### src/rtl/fetch_unit_if.sv
// rtl/fetch_unit_if.sv - PC, instruction memory and decode port bundle for the fetch sequencer
interface fetch_unit_if #(
  parameter int ADDR_W  = 16,
  parameter int INSTR_W = 9,
  parameter int CNT_W   = 16
);
  logic [ADDR_W-1:0]  pc_addr;
  logic               pc_enable;
  logic               mem_req;
  logic [ADDR_W-1:0]  mem_addr;
  logic               mem_ack;
  logic [INSTR_W-1:0] mem_rdata;
  logic               instr_valid;
  logic [INSTR_W-1:0] instr;
  logic [ADDR_W-1:0]  instr_addr;
  logic               instr_ready;
  logic               halt;
  logic               halted;
  logic [CNT_W-1:0]   retired_cnt;

  modport master (
    input  pc_addr, mem_ack, mem_rdata, instr_ready, halt,
    output pc_enable, mem_req, mem_addr, instr_valid, instr, instr_addr, halted, retired_cnt
  );

  modport slave (
    output pc_addr, mem_ack, mem_rdata, instr_ready, halt,
    input  pc_enable, mem_req, mem_addr, instr_valid, instr, instr_addr, halted, retired_cnt
  );
endinterface

### src/rtl/fetch_unit.sv
// rtl/fetch_unit.sv - instruction fetch sequencer: memory request, decode handshake, PC advance
module fetch_unit #(
  parameter int ADDR_W  = 16,
  parameter int INSTR_W = 9,
  parameter int CNT_W   = 16
) (
  input  logic          clk,
  input  logic          reset,
  fetch_unit_if.master  bus
);

  typedef enum logic [1:0] {
    IDLE   = 2'd0,
    REQ    = 2'd1,
    HOLD   = 2'd2,
    HALTED = 2'd3
  } state_t;

  state_t             state_q, state_d;
  logic [INSTR_W-1:0] instr_q, instr_d;
  logic [ADDR_W-1:0]  instr_addr_q, instr_addr_d;
  logic [CNT_W-1:0]   cnt_q, cnt_d;

  always_comb begin
    state_d      = state_q;
    instr_d      = instr_q;
    instr_addr_d = instr_addr_q;
    cnt_d        = cnt_q;
    case (state_q)
      IDLE: state_d = REQ;
      REQ: begin
        if (bus.mem_ack) begin
          instr_d      = bus.mem_rdata;
          instr_addr_d = bus.pc_addr;
          state_d      = HOLD;
        end
      end
      HOLD: begin
        // halt only matters on the cycle decode actually takes the instruction
        if (bus.instr_ready) begin
          cnt_d   = cnt_q + CNT_W'(1);
          state_d = bus.halt ? HALTED : REQ;
        end
      end
      HALTED: state_d = HALTED;
      default: state_d = IDLE;
    endcase
  end

  always_ff @(posedge clk or posedge reset) begin
    if (reset) begin
      state_q      <= IDLE;
      instr_q      <= '0;
      instr_addr_q <= '0;
      cnt_q        <= '0;
    end else begin
      state_q      <= state_d;
      instr_q      <= instr_d;
      instr_addr_q <= instr_addr_d;
      cnt_q        <= cnt_d;
    end
  end

  // request and PC advance decode straight from state so zero-wait memory works
  assign bus.mem_req     = (state_q == REQ);
  assign bus.mem_addr    = bus.pc_addr;
  assign bus.pc_enable   = (state_q == HOLD) && bus.instr_ready && !bus.halt;
  assign bus.instr_valid = (state_q == HOLD);
  assign bus.halted      = (state_q == HALTED);
  assign bus.instr       = instr_q;
  assign bus.instr_addr  = instr_addr_q;
  assign bus.retired_cnt = cnt_q;

endmodule
### src/flat_wrapper.sv
// flat-port wrapper written by rule: the top's interface ports become plain ports
module fetch_unit_flat 
#(
  parameter int ADDR_W  = 16,
  parameter int INSTR_W = 9,
  parameter int CNT_W   = 16
)
  (clk, reset, bus_pc_addr, bus_mem_ack, bus_mem_rdata, bus_instr_ready, bus_halt, bus_pc_enable, bus_mem_req, bus_mem_addr, bus_instr_valid, bus_instr, bus_instr_addr, bus_halted, bus_retired_cnt);
  fetch_unit_if #(.ADDR_W(ADDR_W), .INSTR_W(INSTR_W), .CNT_W(CNT_W)) bus_i ();
  input  logic clk;
  input  logic reset;
  input wire logic [$bits(bus_i.pc_addr)-1:0] bus_pc_addr;
  input wire logic [$bits(bus_i.mem_ack)-1:0] bus_mem_ack;
  input wire logic [$bits(bus_i.mem_rdata)-1:0] bus_mem_rdata;
  input wire logic [$bits(bus_i.instr_ready)-1:0] bus_instr_ready;
  input wire logic [$bits(bus_i.halt)-1:0] bus_halt;
  output wire logic [$bits(bus_i.pc_enable)-1:0] bus_pc_enable;
  output wire logic [$bits(bus_i.mem_req)-1:0] bus_mem_req;
  output wire logic [$bits(bus_i.mem_addr)-1:0] bus_mem_addr;
  output wire logic [$bits(bus_i.instr_valid)-1:0] bus_instr_valid;
  output wire logic [$bits(bus_i.instr)-1:0] bus_instr;
  output wire logic [$bits(bus_i.instr_addr)-1:0] bus_instr_addr;
  output wire logic [$bits(bus_i.halted)-1:0] bus_halted;
  output wire logic [$bits(bus_i.retired_cnt)-1:0] bus_retired_cnt;
  assign bus_i.pc_addr = bus_pc_addr;
  assign bus_i.mem_ack = bus_mem_ack;
  assign bus_i.mem_rdata = bus_mem_rdata;
  assign bus_i.instr_ready = bus_instr_ready;
  assign bus_i.halt = bus_halt;
  assign bus_pc_enable = bus_i.pc_enable;
  assign bus_mem_req = bus_i.mem_req;
  assign bus_mem_addr = bus_i.mem_addr;
  assign bus_instr_valid = bus_i.instr_valid;
  assign bus_instr = bus_i.instr;
  assign bus_instr_addr = bus_i.instr_addr;
  assign bus_halted = bus_i.halted;
  assign bus_retired_cnt = bus_i.retired_cnt;
  fetch_unit #(.ADDR_W(ADDR_W), .INSTR_W(INSTR_W), .CNT_W(CNT_W)) u_core (.clk(clk), .reset(reset), .bus(bus_i));
endmodule
### config.mk
export PLATFORM = asap7
export DESIGN_NAME = fetch_unit_flat
export DESIGN_NICKNAME = d
export VERILOG_FILES = /design/src/rtl/fetch_unit_if.sv /design/src/rtl/fetch_unit.sv /design/src/flat_wrapper.sv
export SDC_FILE = /design/constraint.sdc
export NUM_CORES = 1
export LEC_CHECK = 0
export ABC_AREA = 0
export BUFFER_PORTS_ARGS = -buffer_cell BUFx2_ASAP7_75t_R
export CORE_MARGIN = 3
export CORE_UTILIZATION = 46
export CORNER = BC
export CTS_CLUSTER_DIAMETER = 25
export DETAILED_ROUTE_END_ITERATION = 6
export GPL_TIMING_DRIVEN = 0
export PLACE_DENSITY = 0.83
export SLEW_MARGIN = 30
export SYNTH_ARGS = -nofsm -noshare
export SYNTH_HDL_FRONTEND = slang
export SYNTH_SLANG_ARGS = --single-unit
### constraint.sdc
# times in ps, capacitances in fF
create_clock -name clk -period 180 [get_ports clk]
set_input_delay 18 -clock clk [delete_from_list [all_inputs] [get_ports clk]]
set_output_delay 18 -clock clk [all_outputs]
set_load 1 [all_outputs]
### Word level (Yosys, flattened, before mapping)

Index checks and enable logic that the tools add are counted.

* flip-flop bits (word level): 43
* input port bits: 30
* output and inout bits: 61

* add/subtract/negate cells: 1
* eq/ne operators: 5
* multiplexer cells: 4
* reductions and logical operators: 7

Operator list (number)
* 16-bit by 1-bit adder with 16-bit output (second input constant): 1
* 2-bit case mux with 4 select lines: 1
* 2-bit 2-to-1 mux: 3
* 2-bit AND reduction: 3
* 2-bit == test (second input constant): 2
* 2-bit != test (second input constant): 2
* 2-bit by 1-bit == test with 1-bit output (second input constant): 1
* 1-bit logical AND: 2
* 2-bit zero test: 1
* 1-bit zero test: 1

### Depth between registers and ports, before layout

Gate-level depths: netlist of the first run.

* word-level depth: 3
* gate-level depth with buffers: 6

### Worst setup path after synthesis of the first run

Ideal clock, no wire load.

* kind: register to register
* start point: register u_core.cnt_q[2], in the netlist u_core.bus.retired_cnt[2]
* end point: register u_core.cnt_q[15], in the netlist u_core.bus.retired_cnt[15]
* library setup time: 14.7 ps
* arrival time: 165.0 ps
* required time: 165.3 ps
* path slack: 0.3 ps
* cell stages (with the launch flop): 5
* clock period less this slack: 179.7 ps
* cell sequence: DFFASRHQNx1 -> OR3x1 -> OR5x1 -> OR5x1 -> XNOR2x2

* cells in the longest elaborated chain, start to end: 1

RTL lines
* start: declaration: line fetch_unit.sv:22 `logic [CNT_W-1:0] cnt_q, cnt_d;`
* start signal: assignment: line fetch_unit.sv:60 `cnt_q <= cnt_d;`
* 16-bit by 1-bit adder with 16-bit output: line fetch_unit.sv:41 `cnt_d = cnt_q + CNT_W'(1);`

No other way between the ends.
A chain may end at the register's enable or synchronous reset.

### Worst setup path after layout of the first run

* start point: register u_core.state_q[0]
* end point: register u_core.cnt_q[11], in the netlist u_core.bus.retired_cnt[11]

* cells in the longest elaborated chain, start to end: 2

RTL lines
* start: declaration: line fetch_unit.sv:19 `state_t state_q, state_d;`
* start signal: assignment: line fetch_unit.sv:57 `state_q <= state_d;`
* 2-bit == test: line fetch_unit.sv:29 `case (state_q)`
* 2-bit AND reduction (no line)

No other way between the ends.

==> results of run 1 <==
[final timing paths]
check | slack, ps | start | endpoint
worst max-delay path | -0.5 | u_core.state_q[0] | u_core.bus.retired_cnt[11]
worst min-delay path | 3 | bus_mem_ack | u_core.state_q[1]
worst max register to register | -0.5 | u_core.state_q[0] | u_core.bus.retired_cnt[11]
worst min register to register | 48 | u_core.bus.retired_cnt[14] | u_core.bus.retired_cnt[14]
max in group asynchronous | 146 | reset | u_core.bus.retired_cnt[0]
min in group asynchronous | 4 | reset | u_core.bus.retired_cnt[10]
[layout make-up]
cell class / instances / area (sq um) / share of cell area, %
Tap cell: 58 / 1.69 / 3.65
Multi-Input combinational cell: 100 / 10.7 / 23.0
Sequential cell: 43 / 16.3 / 35.2
Buffer: 25 / 1.92 / 4.15
Timing Repair Buffer: 145 / 10.9 / 23.4
Clock inverter: 1 / 0.0729 / 0.157
Tie cell: 43 / 1.88 / 4.06
Inverter: 49 / 2.17 / 4.69
Clock buffer: 7 / 0.773 / 1.67
[sequential cells by signal, indices dropped and copies added, names as in the netlist]
signal	count
u_core.state_q	2
u_core.bus.retired_cnt	16
u_core.bus.instr_addr	16
u_core.bus.instr	9
[critical path, cell delays in order (launching register included)]
cell and delay (ps):
DFFASRHQNx1 53, INVx2 10, OR4x2 42, BUFx6f 19, OR5x1 32, XNOR2x1 10
[cell families after synthesis]
kind of cell / Yosys count / synth area share [%]
xor gates and xnor gates: 14 / 7.48
buffers and inverters: 74 / 13.1
and+or+nand+nor: 57 / 17.1
AOI/OAI and AO/OA: 29 / 9.69
DFF: 43 / 52.6
other: 1 / 0.141
[layer usage]
metal | GRT usage [%] | vias up
M1 | - | 990
M2 | 9.81 | 1344
M3 | 9.14 | 181
M4 | 3.53 | 53
M5 | 2.38 | 0
M6 | 0 | 0
M7 | 0 | -
[repair_timing]
item | 4_1_cts | 5_1_grt
gates cloned | 0 | 1
hold buffers | 27 | 11
pin swaps | 2 | 2
setup buffers | 8 | 8
endpoints found under the setup margin | 30 | 34
resized for setup | 0 | 6
hold endpoints to repair | 27 | 11
[power by group through the flow]
stage	Clock [mW]	Sequential (mW)	Combinational, mW
6_report	0.220	0.563	0.499
3_3_place_gp	0	0.580	0.449
2_1_floorplan	0	0.572	0.281
4_1_cts	0.223	0.565	0.495
3_5_place_dp	0	0.582	0.454
5_1_grt	0.233	0.570	0.534
[stage by stage]
stage	instance area, sq um	cells
4_1_cts	44.6	451
3_3_place_gp	41.1	408
3_5_place_dp	41.1	408
5_1_grt	46.3	471
2_1_floorplan	32.8	260
6_report	46.3	471
[Yosys cell counts, drive strengths merged, types with 2 or more instances]
| cell | number | area [sq um] |
|---|---|---|
| OR3 | 7 | 0.612 |
| AND2 | 4 | 0.350 |
| DFFASRHQN | 43 | 16.3 |
| NAND2 | 26 | 2.27 |
| XNOR2 | 14 | 2.32 |
| OR4 | 10 | 1.04 |
| OAI21 | 2 | 0.233 |
| NOR2 | 2 | 0.175 |
| OA21 | 26 | 2.65 |
| BUF | 25 | 1.90 |
| OR5 | 5 | 0.583 |
| INV | 49 | 2.16 |
| AND3 | 2 | 0.175 |
==> run metrics, run 1 <==
Num CTS Buffers=5; maximum clock rate=about 5.5 GHz; Async SR Flop Fraction=100%; switching power total=approximately 400 uW; wire length per cell=about 1.9 microns; switch share=between 30% and 40%; clock latency on the worst-skew pair=40 ps; Gate Count Post-Synth=218; CTS Sinks=43; Final Hold Fails=0; largest net degree at the start of global routing=44; htree depth=2; number of diodes=0; share of layout cells above drive strength 1=53.5%; Tot GR Track Use=5.03%; Die W=14.2 microns; setup_tns=-0.500 ps; cell row count=29; clock share of power=between 10% and 20%; Routed M2 length=between 200 and 300 microns; clk buf depth=2; max-slew violations=0; Reg clk slew, reported paths=between 20 and 30 ps; final core utilization=slightly above 70%; Filler Cell Count=346; syn avg cell area=between 0.1 and 0.15 sq um; #FFs+latches synth=43; area delta synth->final=49.5%; port bufs=90; CTS tree=done; Final setup viols=1; min cycle time layout=180 ps; Comb pwr share=38.9%; DP HPWL=a little under 700 microns; commonest non-fill, non-tap cell in the layout=BUFx2; Post-synth top flop=DFFASRHQNx1; Leakage Power=25.1 nW; violated checks=negative setup slack; critical path peak fanout=7; drt first-iter violations=47; maxcap violations=0; worst clock skew=around 3.2 ps; fin worst setup slack=-0.500 ps; outcome=finished, violations left; die area=between 200 and 250 sq um; Root Driver=BUFx2; period utilization=100%; first-pass GRT wire length=around 1.3 mm; TritonRoute pass-1 iters=3; routed vias/inst=about 5.5; PnR Total Power=approximately 1.3 mW; die height=14.2 microns; Cell variety after synth=20; Post-route DRC=0; post-route ant nets=0; Hold Path Class=input pin to flip-flop; Remaining Overflow, GRT=0; register area share after synthesis=between 50% and 60%; Synth Warn #=1; DR WL M4=approximately 140 microns; Via Count=roughly 2600; required time worst endpoint=around 210 ps; Worst-Margin Slew=between 100 and 150 ps; Setup crit end kind=flip-flop; Power Dens Cells=27700 mW/mm^2; RSZ-0062 raised after global routing=true; sequential share of power=43.9%; hold path depth=4; Worst IR Drop VDD=a little under 0.008 V; commonest non-fill, non-tap cells in the layout=154 x BUFx2, 47 x INVx1, 43 x DFFASRHQNx1, 43 x TIEHIx1; core area=63.8 sq um; Post-layout nets=442; DRT Wirelength=881 microns; io pins=91; worst hold margin=roughly 2.6 ps; vias in the first global route=2456; Cell Area, Synth=slightly above 30 sq um; Initial Util=around 49%; Int Pwr=about 890 uW; worst reg2reg path depth=5; DR top layer=M5; pre-CTS WS=-8.35 ps; Worst EP arrival=between 200 and 250 ps; Slew Limit Headroom=around 57%; routed wl M3=between 300 and 400 microns; kind of start point of the critical path=flip-flop; GPL Wtd Cong=around 0.51; CP Class=flip-flop to flip-flop
(Power assumes the default switching activity.)
==> inputs of run 2 (changes only) <==
--- a/config.mk
+++ b/config.mk
@@ -11,9 +11,10 @@
 export CORE_UTILIZATION = 46
 export CORNER = BC
 export CTS_CLUSTER_DIAMETER = 25
+export CTS_CLUSTER_SIZE = 8
 export DETAILED_ROUTE_END_ITERATION = 6
 export GPL_TIMING_DRIVEN = 0
-export PLACE_DENSITY = 0.83
+export PLACE_DENSITY = 0.78
 export SLEW_MARGIN = 30
 export SYNTH_ARGS = -nofsm -noshare
 export SYNTH_HDL_FRONTEND = slang
==> run metrics, run 2 (synthesis gave the netlist of run 1 again) <==
Setup crit end kind=flip-flop; vias in the first global route=between 2000 and 2500; min cycle time layout=180 ps; worst-path cell chain=INVx2, OR4x2, BUFx3, OR3x1, XNOR2x2; Slew Limit Headroom=around 58%; outcome=finished, final reports clean; max-slew violations=0; Cell Area, Placed=around 41 sq um; CP max-delay cell=DFFASRHQNx1; crit-path max cell delay=~53 ps; Post-route DRC=0; reg-to-reg setup timing slack=around 0.080 ps; DRT Wirelength=871 microns; Remaining Overflow, GRT=0; CTS Sinks=43; area delta synth->final=49.7%; post-route ant nets=0; Die W=around 14 microns; critical path peak fanout=6; Tot GR Track Use=under 10%; maximum clock rate=between 5 and 6 GHz; Worst EP arrival=208 ps; die area=202 sq um; fin worst setup slack=~0.08 ps; Worst setup endpoint=u_core.bus.retired_cnt[6]; die height=roughly 14 microns; design area=46.4 sq um; commonest non-fill, non-tap cells in the layout=160 x BUFx2, 47 x INVx1, 43 x DFFASRHQNx1, 43 x TIEHIx1; worst reg2reg path depth=5; drt first-iter violations=36; pre-CTS WS=-6.69 ps; setup_tns=0 ps; wire length per cell=between 1.5 and 2 microns; required time worst endpoint=slightly above 200 ps; Num CTS Buffers=5; period utilization=between 90% and 100%; Root Driver=BUFx2; Critical Path Source=u_core.state_q[0]; RSZ-0062 raised after global routing=true; Reg clk slew, reported paths=between 30 and 40 ps; TritonRoute pass-1 iters=3; fin cells=474; CTS tree=done; clock latency on the worst-skew pair=40 ps; DP HPWL=662 microns; largest net degree at the start of global routing=between 40 and 50; maxcap violations=0; Final Hold Fails=0; port bufs=90; kind of start point of the critical path=flip-flop; clk buf depth=2; Worst R2R Start=u_core.state_q[0]; CP Class=flip-flop to flip-flop; Post-layout nets=around 450; Via Count=2536; PnR Total Power=roughly 1.3 mW; htree depth=2; Leakage Power=25.0 nW; commonest non-fill, non-tap cell in the layout=BUFx2; cell row count=29; core area=63.8 sq um; Hold Path Class=input pin to flip-flop; share of layout cells above drive strength 1=about 54%; Initial Util=slightly below 50%; Worst IR Drop VDD=~0.0065 V; FF-to-FF End=u_core.bus.retired_cnt[6]; Worst-Margin Slew=~140 ps; Filler Cell Count=351; DP Cell Count=between 400 and 500; routed vias/inst=5.35; worst clock skew=between 4 and 5 ps; Power Dens Cells=between 20000 and 30000 mW/mm^2; Final setup viols=0; first-pass GRT wire length=1.26 mm; number of diodes=0; GPL Wtd Cong=between 0.5 and 0.6; io pins=91
## run 2: cell count changes in the layout (fill, tap and decap cells not counted), sizes merged
| cell | previous run | this run |
|---|---|---|
| BUF | 177 | 180 |
## run 2: final cells by class
class / count / area (sq um) / area share [%]
clock buffers: 7 / 0.671 / 1.44
tie cells: 43 / 1.88 / 4.05
clock inverters: 1 / 0.0875 / 0.188
well taps: 58 / 1.69 / 3.64
flip-flops and latches: 43 / 16.3 / 35.1
plain buffers: 25 / 1.92 / 4.15
repair buffers: 148 / 11.0 / 23.7
multi-input cells: 100 / 10.7 / 23.0
inverters: 49 / 2.17 / 4.68
## run 2: per-layer routing
layer  wire length (microns)  track usage (%)  up-vias
M7                         0                0        -
M6                         0                0        0
M5                        83             2.62        0
M4                       121             2.96       53
M3                       382             9.18      169
M2                       284             9.61     1316
M1                         -                -      998
## run 2: report_power, final
| group | switching, mW | internal [mW] | total (mW) |
|---|---|---|---|
| clock network | 0.120 | 0.0862 | 0.206 |
| registers | 0.0778 | 0.484 | 0.562 |
| logic | 0.200 | 0.303 | 0.503 |
## run 2: critical path: cells and delay by family (launching register included)
| family | cells | cell delay, ps |
|---|---|---|
| buffers and inverters | 2 | 28 |
| DFF | 1 | 53 |
| xor gates and xnor gates | 1 | 22 |
| and+or+nand+nor | 2 | 62 |
## run 2: worst min path at each step
| stage | start | cells past startpoint | slack [ps] | endpoint |
|---|---|---|---|---|
| after floorplan | bus_mem_rdata[0] | 1 | 23 | u_core.bus.instr[0] |
| after global placement | bus_mem_rdata[2] | 2 | 35 | u_core.bus.instr[2] |
| after detailed placement | bus_mem_rdata[3] | 2 | 35 | u_core.bus.instr[3] |
| after CTS | bus_mem_rdata[2] | 3 | 0.4 | u_core.bus.instr[2] |
| after global routing | bus_mem_rdata[7] | 3 | 0.04 | u_core.bus.instr[7] |
| final | bus_halt | 4 | 2 | u_core.state_q[1] |
## run 2: timing repair
item                                    4_1_cts  5_1_grt
cloned                                        0        1
pin swaps                                     1        5
endpoints found under the hold margin        27       15
hold buffers                                 27       15
gates resized for setup                       0        4
setup buffers                                 7        8
endpoints found under the setup margin       30       30
## run 2: per-stage QoR
step	util, %	hold WS, ps
after floorplan	-	22.9
after global placement	64.4	34.5
after detailed placement	64.4	34.8
after CTS	69.6	0.401
after global routing	72.7	0.0403
final	72.7	2.25
==> inputs of run 3 (changes only) <==
--- a/config.mk
+++ b/config.mk
@@ -14,6 +14,7 @@
 export CTS_CLUSTER_SIZE = 8
 export DETAILED_ROUTE_END_ITERATION = 6
 export GPL_TIMING_DRIVEN = 0
+export MAX_ROUTING_LAYER = M5
 export PLACE_DENSITY = 0.78
 export SLEW_MARGIN = 30
 export SYNTH_ARGS = -nofsm -noshare
==> run metrics, run 3 (synthesis gave the netlist of run 1 again) <==
outcome=finished, final reports clean; number of diodes=0; required time worst endpoint=about 210 ps; wire length per cell=around 1.9 microns; CP max-delay cell=DFFASRHQNx1; worst-path cell chain=INVx2, OR4x2, BUFx3, OR3x1, XNOR2x2; clk buf depth=2; io pins=91; core area=around 64 sq um; period utilization=a little over nine tenths; Post-layout nets=446; Worst IR Drop VDD=between 0.006 and 0.007 V; Cell Area, Placed=41.1 sq um; min cycle time layout=between 150 and 200 ps; post-route ant nets=0; share of layout cells above drive strength 1=roughly 54%; Critical Path Source=u_core.state_q[0]; critical path peak fanout=6; htree depth=2; DRT Wirelength=between 800 and 900 microns; Routed M2 length=around 300 microns; Remaining Overflow, GRT=0; Tot GR Track Use=about 6.4%; Setup crit end kind=flip-flop; Worst R2R Start=u_core.state_q[0]; crit-path max cell delay=53 ps; final core utilization=around 73%; Final Hold Fails=0; Slew Limit Headroom=57.4%; maxcap violations=0; Hold Path Class=input pin to flip-flop; Die W=about 14 microns; CP Class=flip-flop to flip-flop; commonest non-fill, non-tap cells in the layout=159 x BUFx2, 47 x INVx1, 43 x DFFASRHQNx1, 43 x TIEHIx1; Initial Util=around half; RSZ-0062 raised after global routing=true; routed wl M3=around 400 microns; maximum clock rate=approximately 5.6 GHz; die height=~14 microns; first-pass GRT wire length=1.27 mm; commonest non-fill, non-tap cell in the layout=BUFx2; Filler Cell Count=roughly 350; routed vias/inst=5.43; DP HPWL=~660 microns; Final setup viols=0; hold_sp=bus_pc_addr[5]; CTS tree=done; Worst-Margin Slew=around 140 ps; drt first-iter violations=50; kind of start point of the critical path=flip-flop; design area=roughly 47 sq um; DP Cell Count=about 400; DR WL M4=between 100 and 150 microns; area delta synth->final=50.0%; port bufs=90; Via Count=roughly 2600; CTS Sinks=43; Post-route DRC=0; Root Driver=BUFx2; Worst EP arrival=205 ps; cell row count=29; worst hold margin=~2.0 ps; fin cells=approximately 480; PnR Total Power=1.27 mW; TritonRoute pass-1 iters=3; Leakage Power=about 25 nW; vias in the first global route=2339; GPL Wtd Cong=0.545; Reg clk slew, reported paths=between 30 and 40 ps; largest net degree at the start of global routing=44; max-slew violations=0; clock latency on the worst-skew pair=40 ps; Power Dens Cells=27300 mW/mm^2; die area=about 200 sq um; Num CTS Buffers=5; worst clock skew=3.77 ps
run 3: changes by cell type in the layout (fill, tap and decap cells not counted):
| cell | before | now |
|---|---|---|
| BUFx3 | 18 | 20 |
| BUFx2 | 160 | 159 |
run 3: routing by layer:
| metal | up-vias | track usage (%) | share of wire [%] |
|---|---|---|---|
| M5 | 0 | 2.12 | 7.2 |
| M3 | 176 | 9.50 | 46 |
| M2 | 1351 | 9.92 | 35 |
| M4 | 51 | 2.70 | 12 |
| M1 | 1000 | - | - |
| M6 | 0 | - | 0 |
| M7 | - | - | 0 |
run 3: stage by stage:
stage                     setup WS [ps]  setup TNS (ps)
final                              2.86               0
after floorplan                   0.348               0
after detailed placement          -6.71           -19.9
after global routing              -2.88           -5.21
after CTS                         -2.10           -2.10
after global placement            -6.04           -23.2
run 3: report_power, final:
group          total (mW)  switching [mW]  internal, mW
clock               0.205           0.119        0.0862
combinational       0.504           0.202         0.303
sequential          0.562          0.0777         0.484
run 3: layout make-up:
| cell class | count | area, sq um | area share (%) |
|---|---|---|---|
| tap | 58 | 1.69 | 3.64 |
| tie | 43 | 1.88 | 4.04 |
| sequential | 43 | 16.3 | 35.0 |
| multi-input combinational | 100 | 10.7 | 22.9 |
| inverter | 49 | 2.17 | 4.67 |
| clock inverter | 1 | 0.0875 | 0.188 |
| timing repair buffer | 149 | 11.1 | 23.9 |
| buffer | 25 | 1.92 | 4.14 |
| clock buffer | 7 | 0.671 | 1.44 |
run 3: worst max-delay path, delay by kind of cell, from the launching register on:
family / cells / cell delay, ps
flip-flops: 1 / 53
buffers and inverters: 2 / 26
XOR/XNOR: 1 / 22
AND/OR/NAND/NOR: 2 / 62
run 3: timing repair:
item | in CTS | in global routing
pin swaps | 1 | 5
endpoints found under the setup margin | 30 | 30
setup buffers | 7 | 9
endpoints found under the hold margin | 27 | 15
hold buffers | 27 | 15
gates cloned | 0 | 1
resized for setup | 0 | 5
run 3: path summary, 6_finish.rpt:
check | slack (ps) | end | cells past startpoint
min reg2reg | 47 | u_core.bus.retired_cnt[14] | 2
max reg2reg | 3 | u_core.bus.retired_cnt[3] | 5
max in group asynchronous | 146 | u_core.bus.instr_addr[15] | 2
min in group asynchronous | 4 | u_core.bus.retired_cnt[13] | 2
min | 2 | u_core.bus.instr_addr[5] | 3
max | 3 | u_core.bus.retired_cnt[3] | 5
